### src/rtl/serializer_arbiter.sv
// Round-robin arbiter and sequencer sharing one 16-bit serializer among N requesters.
// Latency: launch strobe 1 cycle after grant; done_o 1 cycle after serializer busy falls.
// Backpressure: one transfer in flight; req_ready_o held low until completion or start timeout.
module serializer_arbiter #(
  parameter int N             = 4,
  parameter int START_TIMEOUT = 4
) (
  input  logic                 clk_i,
  input  logic                 srst_i,
  input  logic [N*16-1:0]      req_data_i,
  input  logic [N*4-1:0]       req_mod_i,
  input  logic [N-1:0]         req_val_i,
  output logic [N-1:0]         req_ready_o,
  output logic [15:0]          sz_data_o,
  output logic [3:0]           sz_data_mod_o,
  output logic                 sz_data_val_o,
  input  logic                 sz_busy_i,
  output logic [$clog2(N)-1:0] owner_o,
  output logic                 owner_val_o,
  output logic [N-1:0]         done_o,
  output logic                 err_o
);

  localparam int PW = $clog2(N);

  typedef enum logic [1:0] {
    IDLE,
    LAUNCH,
    WAIT_START,
    WAIT_END
  } state_t;

  state_t        state;
  logic [PW-1:0] last_ptr;
  logic [3:0]    cnt;
  logic [PW-1:0] gnt_idx;
  logic          gnt_any;
  logic [PW:0]   sum;
  logic [PW-1:0] cand;
  logic          handshake;

  // Pick the first pending requester after the last served one, wrapping at N.
  always_comb begin
    gnt_idx = '0;
    gnt_any = 1'b0;
    sum     = '0;
    cand    = '0;
    for (int i = 0; i < N; i++) begin
      sum = {1'b0, last_ptr} + (PW+1)'(1) + (PW+1)'(i);
      if (sum >= (PW+1)'(N)) begin
        sum = sum - (PW+1)'(N);
      end
      cand = sum[PW-1:0];
      if (!gnt_any && req_val_i[cand]) begin
        gnt_any = 1'b1;
        gnt_idx = cand;
      end
    end
  end

  // Grant is only offered while idle and out of reset, so a same-cycle done/grant overlap is allowed.
  assign handshake = (state == IDLE) && !srst_i && gnt_any;

  // One-hot combinational ready for the selected requester.
  always_comb begin
    req_ready_o = '0;
    if (handshake) begin
      req_ready_o[gnt_idx] = 1'b1;
    end
  end

  // Transfer sequencer: capture on grant, strobe launch, wait for busy to rise then fall.
  always_ff @(posedge clk_i) begin
    if (srst_i) begin
      state         <= IDLE;
      last_ptr      <= PW'(N-1);
      cnt           <= '0;
      sz_data_o     <= '0;
      sz_data_mod_o <= '0;
      sz_data_val_o <= 1'b0;
      owner_o       <= '0;
      owner_val_o   <= 1'b0;
      done_o        <= '0;
      err_o         <= 1'b0;
    end else begin
      sz_data_val_o <= 1'b0;
      done_o        <= '0;
      err_o         <= 1'b0;
      case (state)
        IDLE: begin
          if (handshake) begin
            sz_data_o     <= req_data_i[{gnt_idx, 4'b0000} +: 16];
            sz_data_mod_o <= req_mod_i[{gnt_idx, 2'b00} +: 4];
            owner_o       <= gnt_idx;
            owner_val_o   <= 1'b1;
            sz_data_val_o <= 1'b1;
            state         <= LAUNCH;
          end
        end
        LAUNCH: begin
          cnt   <= '0;
          state <= WAIT_START;
        end
        WAIT_START: begin
          if (sz_busy_i) begin
            state <= WAIT_END;
          end else if (cnt + 4'd1 == 4'(START_TIMEOUT)) begin
            // Serializer never started: report and move on without a done pulse.
            err_o       <= 1'b1;
            last_ptr    <= owner_o;
            owner_val_o <= 1'b0;
            state       <= IDLE;
          end else begin
            cnt <= cnt + 4'd1;
          end
        end
        WAIT_END: begin
          if (!sz_busy_i) begin
            done_o[owner_o] <= 1'b1;
            last_ptr        <= owner_o;
            owner_val_o     <= 1'b0;
            state           <= IDLE;
          end
        end
        default: state <= IDLE;
      endcase
    end
  end

endmodule
### config.mk
export PLATFORM = ihp-sg13g2
export DESIGN_NAME = serializer_arbiter
export DESIGN_NICKNAME = d
export VERILOG_FILES = /design/src/rtl/serializer_arbiter.sv
export SDC_FILE = /design/constraint.sdc
export NUM_CORES = 1
export LEC_CHECK = 0
export ABC_AREA = 1
export BUFFER_PORTS_ARGS = -buffer_cell sg13g2_buf_4
export CAP_MARGIN = 5
export CORE_ASPECT_RATIO = 0.7
export CORE_MARGIN = 20
export CORE_UTILIZATION = 54
export CTS_CLUSTER_SIZE = 6
export DETAILED_ROUTE_END_ITERATION = 10
export PLACE_DENSITY = 0.95
export SYNTH_ARGS = -nofsm -noshare
export SYNTH_HDL_FRONTEND = slang
export SYNTH_SLANG_ARGS = --single-unit
### constraint.sdc
create_clock -name clk_i -period 3.1 [get_ports clk_i]
set_input_delay 0.62 -clock clk_i [delete_from_list [all_inputs] [get_ports clk_i]]
set_output_delay 0.62 -clock clk_i [all_outputs]
set_load 0.03 [all_outputs]
==> results.sh, run 1 <==
export IMPL_p_per_area_mw_per_mm2=318
export IMPL_setup_tns_ns=0
export IMPL_yosys_area_share_simple=0.421
export IMPL_finalHoldViolCount=0
export IMPL_worstSetupStartpointType="flip-flop"
export IMPL_die_h_um=118
export IMPL_critical_path_required_ns=2.48
export IMPL_cts_resized=0
export IMPL_port_buffers=119
export IMPL_fin_crit_ns=2.47
export IMPL_fmax_mhz=404
export IMPL_die_area_mm2=0.0179
export IMPL_yosys_warnings=1
export IMPL_rows=19
export IMPL_areaGrowthSynthToFinish_pct=43.9
export IMPL_clockBufferDepth=2
export IMPL_drcViolationCount=0
export IMPL_drv_cap=0
export IMPL_h_tree_depth=3
export IMPL_synth_distinct_cells=26
export IMPL_gp_congestion=0.626
export IMPL_tapCellCount=0
export IMPL_grt_pass1_vias=2923
export IMPL_syn_instance_count=370
export IMPL_postSynthAreaPerCell_um2=12.7
export IMPL_numCtsBuffers=9
export IMPL_vdd_ir_drop_max_mv=4.49
export IMPL_synth_top_area_share=0.386
export IMPL_drv_fanout=0
export IMPL_grt_total_usage=0.0997
export IMPL_p_total_uw=2150
export IMPL_crit_fanout=7
export IMPL_relSlewSlack=0.884
export IMPL_dr_first_iter_drc_count=192
export IMPL_grt_overflow=0
export IMPL_end_kind="output pin"
export IMPL_worst_path_dominant_cell_family="simple AND/OR/NAND/NOR gates"
export IMPL_synth_xor_area_share=0.00618
export IMPL_critPathSlowestCell="dfrbpq_1"
export IMPL_wl_mm=12.9
export IMPL_cts_sinks=37
export IMPL_worst_path_buf_inv=4
export IMPL_instances_no_fill=542
export IMPL_final_antenna_net_count=0
export IMPL_leakage_uw=0.134
export IMPL_synth_compound_area_frac=0.0942
export IMPL_viasPerCell=5.36
export IMPL_fin_skew_ns=0.00667
export IMPL_io_pins=120
export IMPL_syn_area_mm2=0.00470
export IMPL_core_area_mm2=0.00800
export IMPL_clock_latency_ns=0.23
export IMPL_dp_cells=530
export IMPL_fin_crit_sh=0.798
export IMPL_drtPass1Iterations=4
export IMPL_rsz0062_at_grt="no"
export IMPL_antenna_found_initial=0
export IMPL_min_path_type="reg2reg"
export IMPL_crit_chain="buf_1 > inv_8 > nand2_2 > nand2_2 > nor2_2 > nand4_1 > nand3_1 > buf_1 > nand2_1 > nor2_1 > buf_4"
export IMPL_die_w_um=152
export IMPL_synth_seq_area_share=0.386
export IMPL_grt_max_degree=9
export IMPL_clkTransAtPathRegs_ns=0.05
export IMPL_synth_top_area_cell="dfrbpq_1"
export IMPL_worst_pin_slew_ns=0.290
export IMPL_slew_violations=0
export IMPL_synth_comb_area_leader="simple AND/OR/NAND/NOR gates"
export IMPL_layout_drive_gt1_share=0.301
export IMPL_slowest_delay_ns=0.24
export IMPL_wire_per_inst_um=23.7
export IMPL_status="finished clean"
export IMPL_cts_root_buf="buf_4"
export IMPL_cts_tree="done"
export IMPL_setup_viol=0
export IMPL_grt_pass1_wl_mm=20.0
export IMPL_netlist_top_cells_area="dfrbpq_1 39%, nand2_1 13%, nand3_1 9.3%"
export IMPL_hpwlAfterDp_mm=11.0
export IMPL_ys_seq_elements=37
export IMPL_critical_path_class="reg2out"
export IMPL_fin_nets=628
export IMPL_cp_arrival_ns=1.85
export IMPL_initial_core_util=0.588
export IMPL_postCtsSetupBuffers=0
export IMPL_antennaDiodeCount=0
export IMPL_cts_hold_buf=0
export IMPL_muxShareOfSynthArea=0
export IMPL_vias=2903
==> cell type report <==
cell class              instances  area, µm²
multi-input cells             282       2450
repair buffers                145       1920
flip-flops and latches         37       1810
fillers                       320       1230
tie cells                      37        269
inverters                      29        171
clock buffers                   9        131
clock inverters                 3       16.3
==> Yosys cell counts <==
| master | instances |
|---|---|
| a21oi_1 | 7 |
| a21oi_2 | 11 |
| a22oi_1 | 1 |
| and3_1 | 1 |
| buf_1 | 3 |
| buf_16 | 1 |
| buf_2 | 13 |
| buf_4 | 2 |
| buf_8 | 2 |
| dfrbpq_1 | 37 |
| inv_1 | 28 |
| inv_8 | 1 |
| nand2_1 | 85 |
| nand2_2 | 17 |
| nand2b_1 | 1 |
| nand3_1 | 48 |
| nand4_1 | 1 |
| nor2_1 | 43 |
| nor2_2 | 6 |
| nor2b_1 | 15 |
| nor3_1 | 19 |
| nor4_1 | 2 |
| o21ai_1 | 23 |
| tiehi | 1 |
| xnor2_1 | 1 |
| xor2_1 | 1 |
==> metal layers <==
metal	global-route usage	routed length, µm	vias to the layer above
Metal1	-	-	1523
Metal4	0	452	0
Metal5	0	0	-
Metal2	0.243	6370	1275
Metal3	0.166	6050	105
==> kinds of logic after synthesis <==
logic type / after synthesis
AND/OR/NAND/NOR: 238
buffers and inverters: 50
AO/OA/AOI/OAI: 42
flip-flops: 37
XOR/XNOR: 2
other: 1
==> state kept, by name, summed over array words and instances (netlist names) <==
signal	flops
sz_data_o	16
owner_val_o	1
cnt	4
done_o	4
sz_data_mod_o	4
owner_o	2
last_ptr	2
state	2
err_o	1
sz_data_val_o	1
==> power by group <==
part           switching (µW)  internal (µW)
Clock                     115            109
Sequential               59.1            819
Combinational             658            392
==> placed cells by master, fill, tap and decap left out <==
cell type	n
a22oi_1	1
nor4_1	2
a21oi_1	7
nand3_1	48
buf_1	26
nor2_2	6
xor2_1	1
o21ai_1	23
inv_1	31
dfrbpq_1	37
and3_1	1
nand2b_1	1
tiehi	37
nor2b_1	15
nand2_2	17
xnor2_1	1
a21oi_2	11
nor3_1	19
buf_4	128
nand4_1	1
nor2_1	43
inv_8	1
nand2_1	85
==> path summary, 6_finish.rpt <==
kind,cells after the start,startpoint,slack (ns),end
min reg2reg,2,sz_data_o[7],0.30,sz_data_o[7]
min,2,sz_data_o[7],0.30,sz_data_o[7]
max,11,last_ptr[0],0.63,req_ready_o[3]
max reg2reg,16,last_ptr[0],0.91,sz_data_mod_o[0]
==> stage by stage <==
step / area, µm² / hold WS (ns) / setup WS (ns) / utilization
6_report: 6760 / 0.300 / 0.627 / 0.846
2_1_floorplan: 4960 / 0.267 / 0.956 / -
3_3_place_gp: 6620 / 0.282 / 0.805 / 0.827
3_5_place_dp: 6620 / 0.285 / 0.732 / 0.827
4_1_cts: 6760 / 0.302 / 0.640 / 0.846
5_1_grt: 6760 / 0.315 / 0.393 / 0.846
==> worst reg2reg max path, delay by kind of cell, from the launching register on <==
kind	cells	stage delay (ns)
and+or+nand+nor	10	0.75
xor gates and xnor gates	1	0.19
AOI/OAI and AO/OA	1	0.08
DFF	1	0.24
buffers and inverters	4	0.82
Power figures use the tool's default switching activity.
==> run 2, diff against run 1 <==
--- a/config.mk
+++ b/config.mk
@@ -10,10 +10,10 @@
 export CAP_MARGIN = 5
 export CORE_ASPECT_RATIO = 0.7
 export CORE_MARGIN = 20
-export CORE_UTILIZATION = 54
+export CORE_UTILIZATION = 46
 export CTS_CLUSTER_SIZE = 6
 export DETAILED_ROUTE_END_ITERATION = 10
-export PLACE_DENSITY = 0.95
+export PLACE_DENSITY = 0.89
 export SYNTH_ARGS = -nofsm -noshare
 export SYNTH_HDL_FRONTEND = slang
 export SYNTH_SLANG_ARGS = --single-unit
==> constraint.sdc (replaced) <==
create_clock -name clk_i -period 2 [get_ports clk_i]
set_input_delay 0.4 -clock clk_i [delete_from_list [all_inputs] [get_ports clk_i]]
set_output_delay 0.4 -clock clk_i [all_outputs]
set_load 0.03 [all_outputs]
==> run 2 against run 1 <==
Clock-buffer cell count stayed put. Non-clock buffer count is 8 higher. Flip-flop and latch count stayed put. Sequential share of layout area is 0.43 points lower. Critical path depth stayed put. Utilization is 13 points lower. First-iteration DRC count is 11% lower. Die area is 12% higher. Cell count is 1.5% higher. Largest power group unchanged. Final area is 1.7% higher. Hold slack better by 0.0068 ns. Largest cell class unchanged.
==> results.sh, run 2 (synthesized netlist as in run 1, its figures left out) <==
export IMPL_status="finished clean"
export IMPL_cts_root_buf="buf_4"
export IMPL_antenna_found_initial=0
export IMPL_largest_reg_flops=16
export IMPL_final_antenna_net_count=0
export IMPL_grt_total_usage=0.0873
export IMPL_antennaDiodeCount=0
export IMPL_r2r_end="sz_data_o[8]"
export IMPL_fin_skew_ns=0.00845
export IMPL_finalHoldViolCount=0
export IMPL_postLayoutCoreUtil=0.719
export IMPL_die_area_mm2=0.0200
export IMPL_fin_crit_ns=1.83
export IMPL_critical_path_required_ns=1.60
export IMPL_critPathSlowestCell="dfrbpq_2"
export IMPL_top_register="sz_data_o"
export IMPL_rows=21
export IMPL_crit_chain="buf_8 > inv_8 > nand2_1 > nand2_2 > nor2_2 > nor2_2 > nand2_1 > nand3_1 > buf_4 > nor2_1 > buf_4"
export IMPL_grt_pass1_vias=2972
export IMPL_areaGrowthSynthToFinish_pct=46.4
export IMPL_cp_arrival_ns=1.43
export IMPL_viasPerCell=5.24
export IMPL_end_kind="output pin"
export IMPL_reg2reg_depth=15
export IMPL_hpwlAfterDp_mm=11.0
export IMPL_final_cell_mix="129 x buf_4, 84 x nand2_1, 48 x nand3_1, 41 x nor2_1, 37 x tiehi"
export IMPL_r2r_start="last_ptr[0]"
export IMPL_slowest_delay_ns=0.21
export IMPL_wl_mm=12.9
export IMPL_clock_latency_ns=0.23
export IMPL_rsz0062_at_grt="no"
export IMPL_vdd_ir_drop_max_mv=18.9
export IMPL_grt_overflow=0
export IMPL_wire_per_inst_um=23.4
export IMPL_initial_core_util=0.492
export IMPL_slew_violations=0
export IMPL_grt_pass1_wl_mm=19.7
export IMPL_clkTransAtPathRegs_ns=0.05
export IMPL_die_h_um=125
export IMPL_crit_fanout=8
export IMPL_critical_path_class="reg2out"
export IMPL_cts_tree="done"
export IMPL_tapCellCount=0
export IMPL_drv_fanout=0
export IMPL_io_pins=120
export IMPL_numCtsBuffers=9
export IMPL_fin_nets=636
export IMPL_r2r_setup_slack_ns=0.35
export IMPL_startpoint="last_ptr[0]"
export IMPL_setup_tns_ns=0
export IMPL_relSlewSlack=0.897
export IMPL_vias=2880
export IMPL_grt_max_degree=9
export IMPL_drv_cap=0
export IMPL_setup_viol=0
export IMPL_port_buffers=119
export IMPL_cts_hold_buf=0
export IMPL_p_per_area_mw_per_mm2=496
export IMPL_dr_first_iter_drc_count=170
export IMPL_fmax_mhz=548
export IMPL_register_area_mm2=0.00181
export IMPL_drtPass1Iterations=4
export IMPL_clockBufferDepth=2
export IMPL_leakage_uw=0.221
export IMPL_drcViolationCount=0
export IMPL_cts_sinks=37
export IMPL_gp_congestion=0.608
export IMPL_die_w_um=161
export IMPL_worst_pin_slew_ns=0.257
export IMPL_fill_cells=456
export IMPL_multi_input_area_mm2=0.00246
export IMPL_fin_crit_sh=0.913
export IMPL_layout_commonest_cell="buf_4"
export IMPL_setup_worst_path_end="req_ready_o[1]"
export IMPL_min_path_type="reg2reg"
export IMPL_h_tree_depth=3
export IMPL_layout_drive_gt1_share=0.313
export IMPL_core_area_mm2=0.00956
export IMPL_worstSetupStartpointType="flip-flop"
-- run 2: layout make-up --
cell class | count | area share
flip-flops and latches | 37 | 0.264
clock buffers | 9 | 0.0190
inverters | 29 | 0.0248
tie cells | 37 | 0.0390
clock inverters | 3 | 0.00237
multi-input cells | 282 | 0.358
repair buffers | 153 | 0.293
-- run 2: layer usage --
layer   track usage  vias to the layer above  wire length, µm
Metal1            -                     1544                -
Metal2        0.205                     1274             6300
Metal3        0.150                       62             6270
Metal4            0                        0              287
Metal5            0                        -                0
-- run 2: through the flow --
step / hold WS, ns / instances / instance area [µm²] / setup WS, ns / power [µW]
2_1_floorplan: 0.267 / 406 / 4960 / 0.296 / 2460
6_report: 0.307 / 550 / 6880 / 0.174 / 3410
5_1_grt: 0.316 / 550 / 6880 / 0.0141 / 3620
4_1_cts: 0.305 / 547 / 6820 / 0.0102 / 3380
3_5_place_dp: 0.293 / 535 / 6670 / 0.171 / 3020
3_3_place_gp: 0.287 / 535 / 6670 / 0.224 / 2960
-- run 2: report_power, final --
| part | switching (µW) | internal [µW] | total (µW) |
|---|---|---|---|
| sequential | 93.8 | 1270 | 1360 |
| combinational | 1040 | 662 | 1700 |
| clock | 182 | 170 | 351 |
-- run 2: timing repair --
item,in CTS,in global routing
endpoints found under the setup margin,0,4
resized for setup,0,9
setup buffers,0,3
-- run 2: worst min path at each step --
stage,startpoint,to,slack [ns],cells past startpoint
2_1_floorplan,cnt[1],cnt[1],0.27,2
3_3_place_gp,cnt[1],cnt[1],0.29,2
3_5_place_dp,sz_data_o[3],sz_data_o[3],0.29,2
4_1_cts,sz_data_o[3],sz_data_o[3],0.31,2
5_1_grt,sz_data_o[3],sz_data_o[3],0.32,2
6_report,sz_data_o[2],sz_data_o[2],0.31,2
-- run 2: worst max-delay path: cells and delay by family (launching register included) --
family        cells  cell delay (ns)
buf+inv           4             0.39
flops             1             0.21
simple gates      7             0.60
==> run 3, diff against run 2 <==
--- a/config.mk
+++ b/config.mk
@@ -9,7 +9,7 @@
 export BUFFER_PORTS_ARGS = -buffer_cell sg13g2_buf_4
 export CAP_MARGIN = 5
 export CORE_ASPECT_RATIO = 0.7
-export CORE_MARGIN = 20
+export CORE_MARGIN = 25
 export CORE_UTILIZATION = 46
 export CTS_CLUSTER_SIZE = 6
 export DETAILED_ROUTE_END_ITERATION = 10
==> run 3 against run 2 <==
Via count is 1.5% lower. Non-clock buffer count is 4 lower. Fmax is 1.7% lower. Clock power is 1% lower. Routed wire length is 4.8% higher. Global-route usage is 0.76 points lower. Register-to-register slack worse by 0.10 ns. Final area is 0.53% lower. Hold slack worse by 0.014 ns. Worst setup slack worse by 0.031 ns. Sequential share of layout area is 0.14 points higher.
==> results.sh, run 3 (synthesized netlist as in run 1, its figures left out) <==
export IMPL_core_area_mm2=0.00953
export IMPL_critical_path_required_ns=1.60
export IMPL_topRoutingLayerUsed="Metal4"
export IMPL_viasPerCell=5.19
export IMPL_rows=21
export IMPL_critical_path_class="reg2out"
export IMPL_dr_wl_metal4_um=424
export IMPL_cts_root_buf="buf_4"
export IMPL_r2r_start="last_ptr[0]"
export IMPL_cts_tree="done"
export IMPL_setup_viol=0
export IMPL_wl_metal3_mm=6.78
export IMPL_r2r_setup_slack_ns=0.25
export IMPL_worst_pin_slew_ns=0.266
export IMPL_grt_pass1_wl_mm=20.2
export IMPL_min_delay_worst_endpoint="cnt[1]"
export IMPL_grt_max_degree=9
export IMPL_antenna_found_initial=0
export IMPL_slew_violations=0
export IMPL_p_per_area_mw_per_mm2=493
export IMPL_dr_first_iter_drc_count=133
export IMPL_fin_crit_ns=1.86
export IMPL_top_register="sz_data_o"
export IMPL_numCtsBuffers=9
export IMPL_tapCellCount=0
export IMPL_relSlewSlack=0.894
export IMPL_io_pins=120
export IMPL_clockBufferDepth=2
export IMPL_dp_cells=532
export IMPL_crit_fanout=8
export IMPL_vdd_ir_drop_max_mv=13.9
export IMPL_reg2reg_depth=16
export IMPL_cts_sinks=37
export IMPL_status="finished clean"
export IMPL_drt_metal2_wl_mm=6.27
export IMPL_drcViolationCount=0
export IMPL_die_area_mm2=0.0230
export IMPL_fin_skew_ns=0.00521
export IMPL_final_antenna_net_count=0
export IMPL_whs_ns=0.293
export IMPL_drtPass1Iterations=4
export IMPL_layout_drive_gt1_share=0.319
export IMPL_hp_start="cnt[1]"
export IMPL_h_tree_depth=3
export IMPL_gp_congestion=0.609
export IMPL_rsz0062_at_grt="yes"
export IMPL_grt_overflow=0
export IMPL_initial_core_util=0.494
export IMPL_drv_cap=0
export IMPL_drv_fanout=0
export IMPL_fin_nets=632
export IMPL_layout_commonest_cell="buf_4"
export IMPL_leakage_uw=0.217
export IMPL_instances_no_fill=546
export IMPL_antennaDiodeCount=0
export IMPL_areaGrowthSynthToFinish_pct=45.6
export IMPL_die_w_um=171
export IMPL_clkTransAtPathRegs_ns=0.04
export IMPL_wl_mm=13.5
export IMPL_worstSetupStartpointType="flip-flop"
export IMPL_grt_total_usage=0.0797
export IMPL_vias=2836
export IMPL_min_path_type="reg2reg"
export IMPL_end_kind="output pin"
export IMPL_wire_per_inst_um=24.7
export IMPL_fill_cells=482
export IMPL_cp_arrival_ns=1.46
export IMPL_hpwlAfterDp_mm=11.7
export IMPL_fin_crit_sh=0.929
export IMPL_multi_input_area_mm2=0.00246
export IMPL_final_cell_mix="130 x buf_4, 85 x nand2_1, 48 x nand3_1, 41 x nor2_1, 37 x tiehi"
export IMPL_clock_latency_ns=0.22
export IMPL_fmax_mhz=538
export IMPL_largest_reg_flops=16
export IMPL_register_area_mm2=0.00181
export IMPL_die_h_um=135
export IMPL_cts_hold_buf=0
export IMPL_port_buffers=119
export IMPL_finalHoldViolCount=0
export IMPL_grt_pass1_vias=2976
export IMPL_r2r_end="sz_data_mod_o[1]"
export IMPL_holdPathStages=2
==> run 3: changes by cell type in the layout (fill, tap and decap cells not counted), sizes merged <==
cell | previous run | this run
buf | 162 | 158
==> run 3: through the flow <==
stage	instance area (µm²)	setup TNS [ns]	total power [µW]	utilization	worst slack, ns
3_3_place_gp	6660	0	2960	0.699	0.105
6_report	6840	0	3370	0.718	0.143
2_1_floorplan	4960	0	2460	-	0.296
4_1_cts	6810	0	3360	0.715	0.0371
3_5_place_dp	6660	0	3010	0.699	0.0923
5_1_grt	6840	-0.0154	3600	0.718	-0.0154
==> run 3: layout make-up <==
cell class	count	area share
Timing Repair Buffer	149	0.290
Multi-Input combinational cell	282	0.359
Inverter	29	0.0249
Clock inverter	3	0.00239
Clock buffer	9	0.0191
Tie cell	37	0.0392
Sequential cell	37	0.265
==> run 3: per-layer routing <==
layer | up-vias | track usage
Metal1 | 1528 | -
Metal2 | 1239 | 0.180
Metal3 | 69 | 0.141
Metal4 | 0 | 0.00159
Metal5 | - | 0
==> run 3: worst max-delay path, stage by stage, from the launching register on <==
cell	delay, ns
dfrbpq_2	0.22
buf_8	0.10
inv_8	0.03
nand2_1	0.05
nand2_2	0.07
nor2_2	0.11
nand2_1	0.07
nand2_1	0.04
nand2_2	0.07
nand2_2	0.04
nand2_2	0.09
buf_4	0.12
nor2_1	0.08
buf_4	0.14
==> run 3: where the power goes <==
part | internal [µW] | switching (µW) | total, µW
clock | 169 | 176 | 346
sequential | 1270 | 92.0 | 1360
combinational | 645 | 1020 | 1670
==> run 3: repair_timing <==
action | CTS | global route
endpoints found under the setup margin | 0 | 16
endpoints found under the hold margin | 0 | 0
resized for setup | 0 | 7
setup buffers | 0 | 2
==> run 3: worst max path at each step <==
| stage | startpoint | end | slack [ns] |
|---|---|---|---|
| after floorplan | req_val_i[1] | req_ready_o[1] | 0.30 |
| after global placement | req_val_i[1] | sz_data_o[0] | 0.10 |
| after detailed placement | req_val_i[1] | sz_data_o[4] | 0.09 |
| after CTS | last_ptr[0] | req_ready_o[0] | 0.04 |
| after global routing | last_ptr[0] | req_ready_o[3] | -0.02 |
| final | last_ptr[0] | req_ready_o[3] | 0.14 |
